[config.mk]
export PLATFORM = asap7
export DESIGN_NAME = cpu_memory_bridge
export DESIGN_NICKNAME = d
export VERILOG_FILES = /design/src/rtl/mem_map_pkg.sv /design/src/rtl/mem_region_decoder.sv /design/src/rtl/cpu_memory_bridge.sv
export SDC_FILE = /design/constraint.sdc
export NUM_CORES = 1
export LEC_CHECK = 0
export BUFFER_PORTS_ARGS = -buffer_cell BUFx2_ASAP7_75t_R
export CORE_UTILIZATION = 47
export CORNER = TC
export DETAILED_ROUTE_END_ITERATION = 16
export HOLD_SLACK_MARGIN = 5.0
export MAX_ROUTING_LAYER = M5
export PLACE_DENSITY = 0.91
export SLEW_MARGIN = 20
export SYNTH_ARGS = -nofsm -noshare
export SYNTH_HDL_FRONTEND = slang
export SYNTH_SLANG_ARGS = --single-unit
[constraint.sdc]
# times in ps, capacitances in fF
create_clock -name clk -period 250 [get_ports clk]
set_input_delay 37.5 -clock clk [delete_from_list [all_inputs] [get_ports clk]]
set_output_delay 37.5 -clock clk [all_outputs]
set_load 3 [all_outputs]
[src/rtl/mem_map_pkg.sv]
// ============================================================================
//  Module      : mem_map_pkg
//  Description : CPU memory map. Defines the region and bridge-state types,
//                the base/limit address of each region and the value returned
//                by reads that hit no region.
//  Revision    : 1.0  initial release
// ============================================================================
`default_nettype none

package mem_map_pkg;

  typedef enum logic [1:0] {
    REG_RAM      = 2'd0,
    REG_IO       = 2'd1,
    REG_ROM      = 2'd2,
    REG_UNMAPPED = 2'd3
  } region_e;

  typedef enum logic [1:0] {
    ST_IDLE     = 2'd0,
    ST_MEM_WAIT = 2'd1,
    ST_IO_WAIT  = 2'd2,
    ST_RESP     = 2'd3
  } bridge_state_e;

  localparam logic [15:0] RAM_BASE  = 16'h0000;
  localparam logic [15:0] RAM_LIMIT = 16'h7FFF;
  localparam logic [15:0] IO_BASE   = 16'h8000;
  localparam logic [15:0] IO_LIMIT  = 16'h80FF;
  localparam logic [15:0] ROM_BASE  = 16'hE000;
  localparam logic [15:0] ROM_LIMIT = 16'hFFFF;

  localparam logic [7:0] UNMAPPED_READ_VALUE = 8'hFF;

  // Inclusive range test shared by every address decoder.
  function automatic logic in_range(input logic [15:0] addr,
                                    input logic [15:0] base,
                                    input logic [15:0] limit);
    return (addr >= base) && (addr <= limit);
  endfunction

endpackage : mem_map_pkg

`default_nettype wire

[src/rtl/mem_region_decoder.sv]
// ============================================================================
//  Module      : mem_region_decoder
//  Description : Combinational 16-bit address to memory-region decode.
//                Usable by any bus master (CPU bridge, DMA, debug).
//  Ports       : addr_i   [15:0] address to classify
//                region_o        region_e of addr_i
//  Revision    : 1.0  initial release
// ============================================================================
`default_nettype none

module mem_region_decoder
  import mem_map_pkg::*;
(
  input  logic [15:0] addr_i,
  output region_e     region_o
);

  always_comb begin
    region_o = REG_UNMAPPED;
    if (in_range(addr_i, RAM_BASE, RAM_LIMIT)) begin
      region_o = REG_RAM;
    end else if (in_range(addr_i, IO_BASE, IO_LIMIT)) begin
      region_o = REG_IO;
    end else if (in_range(addr_i, ROM_BASE, ROM_LIMIT)) begin
      region_o = REG_ROM;
    end
  end

endmodule : mem_region_decoder

`default_nettype wire

[src/rtl/cpu_memory_bridge.sv]
// ============================================================================
//  Module      : cpu_memory_bridge
//  Description : Single-beat CPU bus controller. Decodes the request address
//                into RAM / IO / ROM / unmapped, drives the BSRAM macros and
//                the I/O page, generates all wait states and returns a
//                one-cycle cpu_ready (with bus_error on faulted accesses).
//  Ports       : clk, rst_n             clock, async active-low reset
//                cpu_*                  CPU request / response
//                ram_*                  RAM macro (RAM_AW address bits)
//                rom_*                  ROM macro (ROM_AW address bits)
//                io_*                   I/O peripheral page handshake
//                bus_error              error flag, coincident with cpu_ready
//  Revision    : 1.0  initial release
// ============================================================================
`default_nettype none

module cpu_memory_bridge
  import mem_map_pkg::*;
#(
  parameter int unsigned RAM_AW      = 13,
  parameter int unsigned ROM_AW      = 13,
  parameter int unsigned MEM_LATENCY = 1,
  parameter int unsigned IO_TIMEOUT  = 15
) (
  input  logic              clk,
  input  logic              rst_n,
  input  logic [15:0]       cpu_addr,
  input  logic [7:0]        cpu_wdata,
  input  logic              cpu_read,
  input  logic              cpu_write,
  output logic [7:0]        cpu_rdata,
  output logic              cpu_ready,
  output logic [RAM_AW-1:0] ram_addr,
  output logic              ram_ce,
  output logic              ram_we,
  output logic [7:0]        ram_wdata,
  input  logic [7:0]        ram_rdata,
  output logic [ROM_AW-1:0] rom_addr,
  output logic              rom_ce,
  input  logic [7:0]        rom_rdata,
  output logic              io_sel,
  output logic [7:0]        io_addr,
  output logic              io_we,
  output logic [7:0]        io_wdata,
  input  logic [7:0]        io_rdata,
  input  logic              io_ack,
  output logic              bus_error
);

  localparam logic [1:0] LAT_INIT = 2'(MEM_LATENCY);
  localparam logic [7:0] TO_INIT  = 8'(IO_TIMEOUT);

  bridge_state_e state_q;
  logic [15:0]   addr_q;
  logic [7:0]    wdata_q;
  logic          we_q;
  logic          collide_q;
  logic [1:0]    lat_cnt_q;
  logic [7:0]    to_cnt_q;
  logic [7:0]    rdata_q;
  logic          ready_q;
  logic          err_q;
  logic          ram_ce_q;
  logic          ram_we_q;
  logic          rom_ce_q;
  logic          io_sel_q;
  logic          io_we_q;

  region_e req_region;
  region_e lat_region;

  // The branch out of IDLE needs the region of the incoming address in the
  // same cycle; later states use the region of the latched address.
  mem_region_decoder u_req_decode (
    .addr_i   (cpu_addr),
    .region_o (req_region)
  );

  mem_region_decoder u_lat_decode (
    .addr_i   (addr_q),
    .region_o (lat_region)
  );

  always_ff @(posedge clk or negedge rst_n) begin
    if (!rst_n) begin
      state_q   <= ST_IDLE;
      addr_q    <= '0;
      wdata_q   <= '0;
      we_q      <= 1'b0;
      collide_q <= 1'b0;
      lat_cnt_q <= '0;
      to_cnt_q  <= '0;
      rdata_q   <= '0;
      ready_q   <= 1'b0;
      err_q     <= 1'b0;
      ram_ce_q  <= 1'b0;
      ram_we_q  <= 1'b0;
      rom_ce_q  <= 1'b0;
      io_sel_q  <= 1'b0;
      io_we_q   <= 1'b0;
    end else begin
      // Strobes and the response are single-cycle pulses by default.
      ram_ce_q <= 1'b0;
      ram_we_q <= 1'b0;
      rom_ce_q <= 1'b0;
      ready_q  <= 1'b0;
      err_q    <= 1'b0;
      case (state_q)
        ST_IDLE: begin
          if (cpu_read || cpu_write) begin
            // Read+write collision is executed as a write and flagged.
            addr_q    <= cpu_addr;
            wdata_q   <= cpu_wdata;
            we_q      <= cpu_write;
            collide_q <= cpu_read && cpu_write;
            lat_cnt_q <= LAT_INIT;
            to_cnt_q  <= TO_INIT;
            case (req_region)
              REG_RAM: begin
                ram_ce_q <= 1'b1;
                ram_we_q <= cpu_write;
                state_q  <= ST_MEM_WAIT;
              end
              REG_ROM: begin
                if (cpu_write) begin
                  // ROM is never strobed for a write; answer with an error.
                  ready_q <= 1'b1;
                  err_q   <= 1'b1;
                  state_q <= ST_RESP;
                end else begin
                  rom_ce_q <= 1'b1;
                  state_q  <= ST_MEM_WAIT;
                end
              end
              REG_IO: begin
                io_sel_q <= 1'b1;
                io_we_q  <= cpu_write;
                state_q  <= ST_IO_WAIT;
              end
              default: begin
                if (!cpu_write) begin
                  rdata_q <= UNMAPPED_READ_VALUE;
                end
                ready_q <= 1'b1;
                err_q   <= 1'b1;
                state_q <= ST_RESP;
              end
            endcase
          end
        end

        ST_MEM_WAIT: begin
          if (we_q) begin
            ready_q <= 1'b1;
            err_q   <= collide_q;
            state_q <= ST_RESP;
          end else if (lat_cnt_q == 2'd0) begin
            rdata_q <= (lat_region == REG_ROM) ? rom_rdata : ram_rdata;
            ready_q <= 1'b1;
            state_q <= ST_RESP;
          end else begin
            lat_cnt_q <= lat_cnt_q - 2'd1;
          end
        end

        ST_IO_WAIT: begin
          // An ack in the same cycle the counter expires still wins.
          if (io_ack) begin
            if (!we_q) begin
              rdata_q <= io_rdata;
            end
            io_sel_q <= 1'b0;
            io_we_q  <= 1'b0;
            ready_q  <= 1'b1;
            err_q    <= collide_q;
            state_q  <= ST_RESP;
          end else if (to_cnt_q == 8'd0) begin
            if (!we_q) begin
              rdata_q <= UNMAPPED_READ_VALUE;
            end
            io_sel_q <= 1'b0;
            io_we_q  <= 1'b0;
            ready_q  <= 1'b1;
            err_q    <= 1'b1;
            state_q  <= ST_RESP;
          end else begin
            to_cnt_q <= to_cnt_q - 8'd1;
          end
        end

        default: begin
          // ST_RESP: ready is high this cycle; requests are not sampled.
          state_q <= ST_IDLE;
        end
      endcase
    end
  end

  assign cpu_rdata = rdata_q;
  assign cpu_ready = ready_q;
  assign bus_error = err_q;
  assign ram_addr  = addr_q[RAM_AW-1:0];
  assign ram_ce    = ram_ce_q;
  assign ram_we    = ram_we_q;
  assign ram_wdata = wdata_q;
  assign rom_addr  = addr_q[ROM_AW-1:0];
  assign rom_ce    = rom_ce_q;
  assign io_sel    = io_sel_q;
  assign io_addr   = addr_q[7:0];
  assign io_we     = io_we_q;
  assign io_wdata  = wdata_q;

endmodule : cpu_memory_bridge

`default_nettype wire
==> key figures, run 1 <==
Worst setup path
  – Crit Reg-Reg Startpoint: state_q[1]$_DFFE_PN0P_
  – Crit end category: flip-flop
  – Startpoint types: flip-flop
  – WS Path Type: reg2reg
  – Critical Path AT: 297 ps
  – Worst-path fanout max: 6
  – Setup crit start: state_q[1]$_DFFE_PN0P_
  – Req. time, crit path: 293 ps

Power and ir drop
  – VDD IR-drop max: 6.70 mV
  – Sw power: 666 µW
  – Clock power share: 8.0%
  – Sequential Power Share: 29.0%
  – Static Leak: 0.0429 µW
  – Sw Share: 45.1%
  – Comb pwr share: 63.0%
  – Internal power: 811 µW
  – Pwr Total: 1480 µW
  – Power Dens Cells: 24800 nW/µm²

Yosys
  – Seq cells post-synth: 53
  – Mean Syn Cell Area: 0.132 µm²
  – Area leader, netlist: DFFASRHQNx1
  – Total number of yosys warnings: 1
  – Instance count of the mapped netlist: 337
  – Yosys cell types: 30
  – Synth top area share: 45.2%
  – Synth Flop Type: DFFASRHQNx1
  – Sequential area share after synthesis: 45.2%
  – Cell area after synthesis: 44.5 µm²
  – Synth area leaders: DFFASRHQNx1 (45%), BUFx2 (9.2%), AO21x1 (6.9%), AND3x1 (5.3%), INVx1 (4.8%)
  – Share of flip-flops with an asynchronous set or reset: 100%

Clocking
  – CTS max path bufs: 2
  – CTS clk-pin slew, worst paths: 55 ps
  – Clk sinks: 53
  – Clock root buffer: BUFx2
  – Max H-tree Level: 2
  – CTS buffer count: 5
  – Clk Latency, worst-skew pair: 61 ps
  – CTS tree: built

Timing
  – Final setup fails: 9
  – Final hold violations: 0
  – Fin. max-slew vios: 0
  – Period minus WS final: 254 ps
  – Period utilization: 102%
  – Worst-margin pin slew: 95.5 ps
  – Final WS setup: -3.96 ps
  – Clock skew: 7.53 ps
  – Max frequency: 3.94 GHz
  – RSZ-0062 raised after global routing: yes
  – Rel. slew slack: 70.1%

Route
  – Routed vias: 3703
  – Number of DRC markers in iteration 0: 103
  – Vias per Instance: 6.27
  – Final wirelength: 1.03 mm
  – WL M3: 522 µm
  – Routed wl M4: 107 µm
  – Wire per inst: 1.74 µm
  – # DRC: 0
  – M2 WL: 332 µm
  – Post-route ant nets: 0
  – DR pass1 iterations: 4

Run status
  – Failing checks: setup timing
  – Status: finished with violations

Place
  – RD Place Congestion: 0.660
  – DP Worst Slack: -18.7 ps
  – Placed Instances: 550
  – Final HPWL DP: 801 µm
  – # port buffers: 117

Global route
  – First-pass GRT wire length: 1.65 mm
  – Vias in the first global route: 3591
  – Largest net degree at the start of global routing: 35
  – Grt total ovfl: 0
  – GRT Overall Usage: 12.0%

Floorplan
  – Core area: 91.3 µm²
  – Initial Util: 48.7%
  – Die H: 11.7 µm
  – Full die area: 138 µm²
  – Rows: 35
  – Die W: 11.7 µm
  – Io pins: 118

Flow run
  – Total of max-cap violations: 0

Final layout
  – Synthesis-to-layout area growth: 33.9%
  – Ratio of cells with drive above 1 in the final layout: 44.9%
  – Ant. Diodes: 0
  – Final Non-Filler Cells: 591
  – Fillers: 467
  – Layout Utilization: 65.2%
  – NumNets Final: 573

Hold path
  – Hold/Removal Path Class: in2reg
  – Worst Min Path Start: cpu_addr[14]
power by group through the flow:
stage	logic [µW]	clock network (µW)	registers, µW
4_1_cts	931	119	428
5_1_grt	970	126	434
3_5_place_dp	913	0	437
6_report	931	118	428
3_3_place_gp	900	0	434
2_1_floorplan	748	0	426
critical path: stages, from the launching register on:
cell and delay (ps):
DFFASRHQNx1 85, INVx1 20, BUFx3 25, OA21x2 28
OA211x2 39, XOR2x2 28, NAND2x1 10
cells in the mapped netlist (5+ instances only):
| library cell | n |
|---|---|
| OR4x1 | 9 |
| OAI21x1 | 7 |
| NOR2x1 | 8 |
| NAND2x1 | 18 |
| OAI22x1 | 11 |
| DFFASRHQNx1 | 53 |
| AND3x1 | 27 |
| AOI21x1 | 5 |
| AND2x2 | 7 |
| BUFx2 | 56 |
| OA22x2 | 9 |
| INVx1 | 49 |
| AO21x1 | 35 |
| OA21x2 | 17 |
| OR3x1 | 5 |
sequential cells by signal, indices dropped and copies added, names as in the netlist:
name	flops
addr_q	16
bus_error	1
collide_q	1
cpu_rdata	8
cpu_ready	1
io_sel	1
io_wdata	8
io_we	1
lat_cnt_q	2
ram_ce	1
ram_we	1
rom_ce	1
state_q	2
to_cnt_q	8
we_q	1
layout make-up:
cell class                 instances  area [µm²]  area share, %
tie                               53        2.32           3.89
clock inverter                     3       0.525          0.881
timing repair buffer             182        14.0           23.5
sequential                        53        20.1           33.7
clock buffer                       5       0.365          0.612
tap                               70        2.04           3.43
multi-input combinational        176        18.1           30.3
inverter                          49        2.16           3.62
cells in the final DEF (no fill, tap or decap), types with 2 or more instances in the layout:
cell / count
OR2x2: 4
INVx1: 48
NOR2x1: 8
AND3x1: 27
OA211x2: 2
OR3x1: 5
OAI22x1: 11
NAND2x1: 18
AOI21x1: 5
INVx4: 2
TIEHIx1: 53
BUFx6f: 4
OAI21x1: 7
BUFx2: 154
AO21x1: 35
BUFx3: 29
OA21x2: 17
DFFASRHQNx1: 53
OR4x1: 9
OA22x2: 9
AND2x2: 6
cells by family (layout without fill, tap and decap cells):
family,after synthesis,count (layout),synth area share [%]
AO/OA/AOI/OAI,90,90,22.2
flip-flops,53,53,45.2
other,1,53,0.0983
XOR/XNOR,1,1,0.361
buffers and inverters,107,239,14.7
AND/OR/NAND/NOR,85,85,17.5
worst paths after layout:
path / endpoint / slack [ps] / depth (start not counted)
setup / recovery: to_cnt_q[2]$_DFFE_PN0P_ / -4 / 6
hold / removal: addr_q[14]$_DFFE_PN0P_ / 7 / 3
setup reg to reg: to_cnt_q[2]$_DFFE_PN0P_ / -4 / 6
hold reg to reg: cpu_rdata[1]$_DFFE_PN0P_ / 55 / 1
max in group asynchronous: addr_q[3]$_DFFE_PN0P_ / 192 / 4
min in group asynchronous: state_q[1]$_DFFE_PN0P_ / 13 / 4
per-layer routing:
metal | vias up | global-route usage (%) | share of wire [%]
M6 | 0 | - | 0
M7 | - | - | 0
M4 | 75 | 2.47 | 10
M2 | 1956 | 18.8 | 32
M5 | 0 | 3.44 | 6.6
M1 | 1398 | - | -
M3 | 274 | 20.2 | 51
through the flow:
| stage | hold WS, ps | cell area (µm²) | setup TNS (ps) |
|---|---|---|---|
| final | 7.24 | 59.5 | -12.9 |
| after floorplan | 16.3 | 47.0 | -72.9 |
| after detailed placement | 53.4 | 56.2 | -147 |
| after global routing | 5.53 | 59.5 | -65.0 |
| after global placement | 54.0 | 56.2 | -148 |
| after CTS | 8.92 | 59.5 | -23.5 |
timing repair:
action	in CTS	in global routing
hold buffers	32	0
setup buffers	1	0
pin swaps	4	6
setup endpoints to repair	9	10
hold endpoints to repair	46	0
gates resized for setup	1	0
(Power assumes the default switching activity.)
==> inputs of run 2 (changes only) <==
Settings changed: BUFFER_PORTS_ARGS -buffer_cell BUFx2_ASAP7_75t_R to not set, CORE_UTILIZATION 47 to 57, DONT_BUFFER_PORTS set to 1, PLACE_DENSITY 0.91 to 0.9.
==> run 2 against run 1 <==
Sequential power up 1%; critical path depth down 1; hold slack better by 0.38 ps; largest cell class unchanged; count of clock-buffer cells in the layout up 2; cell area down 10%; the flow still finishes with violations (setup timing); power down 8.8%.
==> key figures, run 2 (synthesized netlist as in run 1, its figures left out) <==
Worst setup path
  – Req. time, crit path: 291 ps
  – Worst-path fanout max: 8
  – Startpoint types: flip-flop
  – R2R Setup Slk: -3 ps
  – Crit path cell chain: AND5x2 -> AND2x4 -> OA22x2 -> OA211x2 -> OAI22x1
  – Worst path slowest cell: DFFASRHQNx1
  – Critical Path AT: 294 ps
  – WS Path Type: reg2reg
  – Slowest stage delay, CP: 72 ps
  – Crit end category: flip-flop

Timing
  – Final WS setup: -3.46 ps
  – RSZ-0062 raised after global routing: yes
  – Final hold slack: 7.61 ps
  – Rel. slew slack: 28.2%
  – Final setup fails: 8
  – Period utilization: 101%
  – Final hold violations: 0
  – Fin. max-slew vios: 0
  – Period minus WS final: 253 ps
  – Max frequency: 3.95 GHz
  – Clock skew: 7.53 ps
  – Worst-margin pin slew: 230 ps

Global route
  – First-pass GRT wire length: 1.65 mm
  – GRT Overall Usage: 14.0%
  – Largest net degree at the start of global routing: 54
  – Grt total ovfl: 0
  – Vias in the first global route: 3278

Floorplan
  – Io pins: 118
  – Core area: 76.0 µm²
  – Die W: 10.8 µm
  – Full die area: 117 µm²
  – Die H: 10.8 µm
  – Rows: 32
  – Initial Util: 58.5%

Final layout
  – Most common cell after layout, fill and taps aside: BUFx2
  – Ant. Diodes: 0
  – Synthesis-to-layout area growth: 20.0%
  – Most flop-heavy register: addr_q
  – NumNets Final: 494
  – Final instance area: 53.4 µm²
  – Max reg flops: 16
  – Most frequent cells in the layout: BUFx2 (74), DFFASRHQNx1 (53), TIEHIx1 (53), INVx1 (48), AO21x1 (35)
  – Ratio of cells with drive above 1 in the final layout: 35.1%
  – Layout Utilization: 70.2%

Route
  – DR pass1 iterations: 4
  – Number of DRC markers in iteration 0: 117
  – Post-route ant nets: 0
  – Wire per inst: 2.05 µm
  – Routed vias: 3527
  – Vias per Instance: 6.97
  – Final wirelength: 1.04 mm
  – # DRC: 0

Place
  – # port buffers: 0
  – Cell area after placement: 47.0 µm²
  – Final HPWL DP: 679 µm
  – RD Place Congestion: 0.623

Clocking
  – Clock root buffer: BUFx2
  – Clk sinks: 53
  – CTS buffer count: 5
  – Max H-tree Level: 2
  – Post-CTS Resized: 0
  – CTS clk-pin slew, worst paths: 50 ps
  – Clk Latency, worst-skew pair: 61 ps
  – CTS max path bufs: 2
  – CTS tree: built

Run status
  – Failing checks: setup timing
  – Status: finished with violations

Flow run
  – Total of max-cap violations: 0

Hold path
  – Hold/Removal Path Class: in2reg

Power and ir drop
  – Power Dens Cells: 25200 nW/µm²
  – VDD IR-drop max: 7.83 mV
  – Static Leak: 0.0371 µW
==> run 2: per-stage QoR <==
step | TNS (ps) | worst slack [ps] | std cells | power, µW
final | -20.1 | -3.46 | 506 | 1350
after global routing | -47.5 | -7.24 | 506 | 1390
after CTS | -27.7 | -4.24 | 499 | 1330
after detailed placement | -15.7 | -2.50 | 422 | 1180
after floorplan | -72.9 | -9.11 | 389 | 1170
after global placement | 0 | 0.725 | 422 | 1160
==> run 2: layer usage <==
metal	track usage (%)	vias up	wire, µm
M1	-	1240	-
M2	22.3	1816	304
M3	22.8	372	526
M4	3.54	99	145
M5	3.92	0	59
M6	-	0	0
M7	-	-	0
==> run 2: timing repair <==
item                                    CTS  global route
endpoints found under the setup margin    8            12
hold buffers                             66             2
pin swaps                                10             3
endpoints found under the hold margin    94             3
setup buffers                             3             5
==> run 2: worst paths after layout <==
path,cells past startpoint,to,from
setup / recovery,5,cpu_rdata[1]$_DFFE_PN0P_,to_cnt_q[4]$_DFFE_PN0P_
hold / removal,3,addr_q[13]$_DFFE_PN0P_,cpu_addr[13]
setup reg to reg,5,cpu_rdata[1]$_DFFE_PN0P_,to_cnt_q[4]$_DFFE_PN0P_
hold reg to reg,1,cpu_rdata[3]$_DFFE_PN0P_,cpu_rdata[3]$_DFFE_PN0P_
max in group asynchronous,1,lat_cnt_q[0]$_DFFE_PN0P_,rst_n
min in group asynchronous,1,addr_q[2]$_DFFE_PN0P_,rst_n
==> run 2: final cells by class <==
| cell class | count | area [µm²] |
|---|---|---|
| clock buffers | 7 | 0.642 |
| multi-input cells | 176 | 18.1 |
| tie cells | 53 | 2.32 |
| clock inverters | 1 | 0.117 |
| well taps | 64 | 1.87 |
| repair buffers | 103 | 8.14 |
| fillers | 314 | 22.7 |
| flip-flops and latches | 53 | 20.1 |
| inverters | 49 | 2.16 |
==> run 2: power breakdown <==
group	total, µW	internal (µW)	switching, µW
Clock	127	44.1	82.8
Combinational	788	301	486
Sequential	433	372	60.4
==> run 2: worst max-delay path, delay by kind of cell, from the launching register on <==
kind	cells	cell delay, ps
and+or+nand+nor	2	57
DFF	1	72
AOI/OAI and AO/OA	3	101
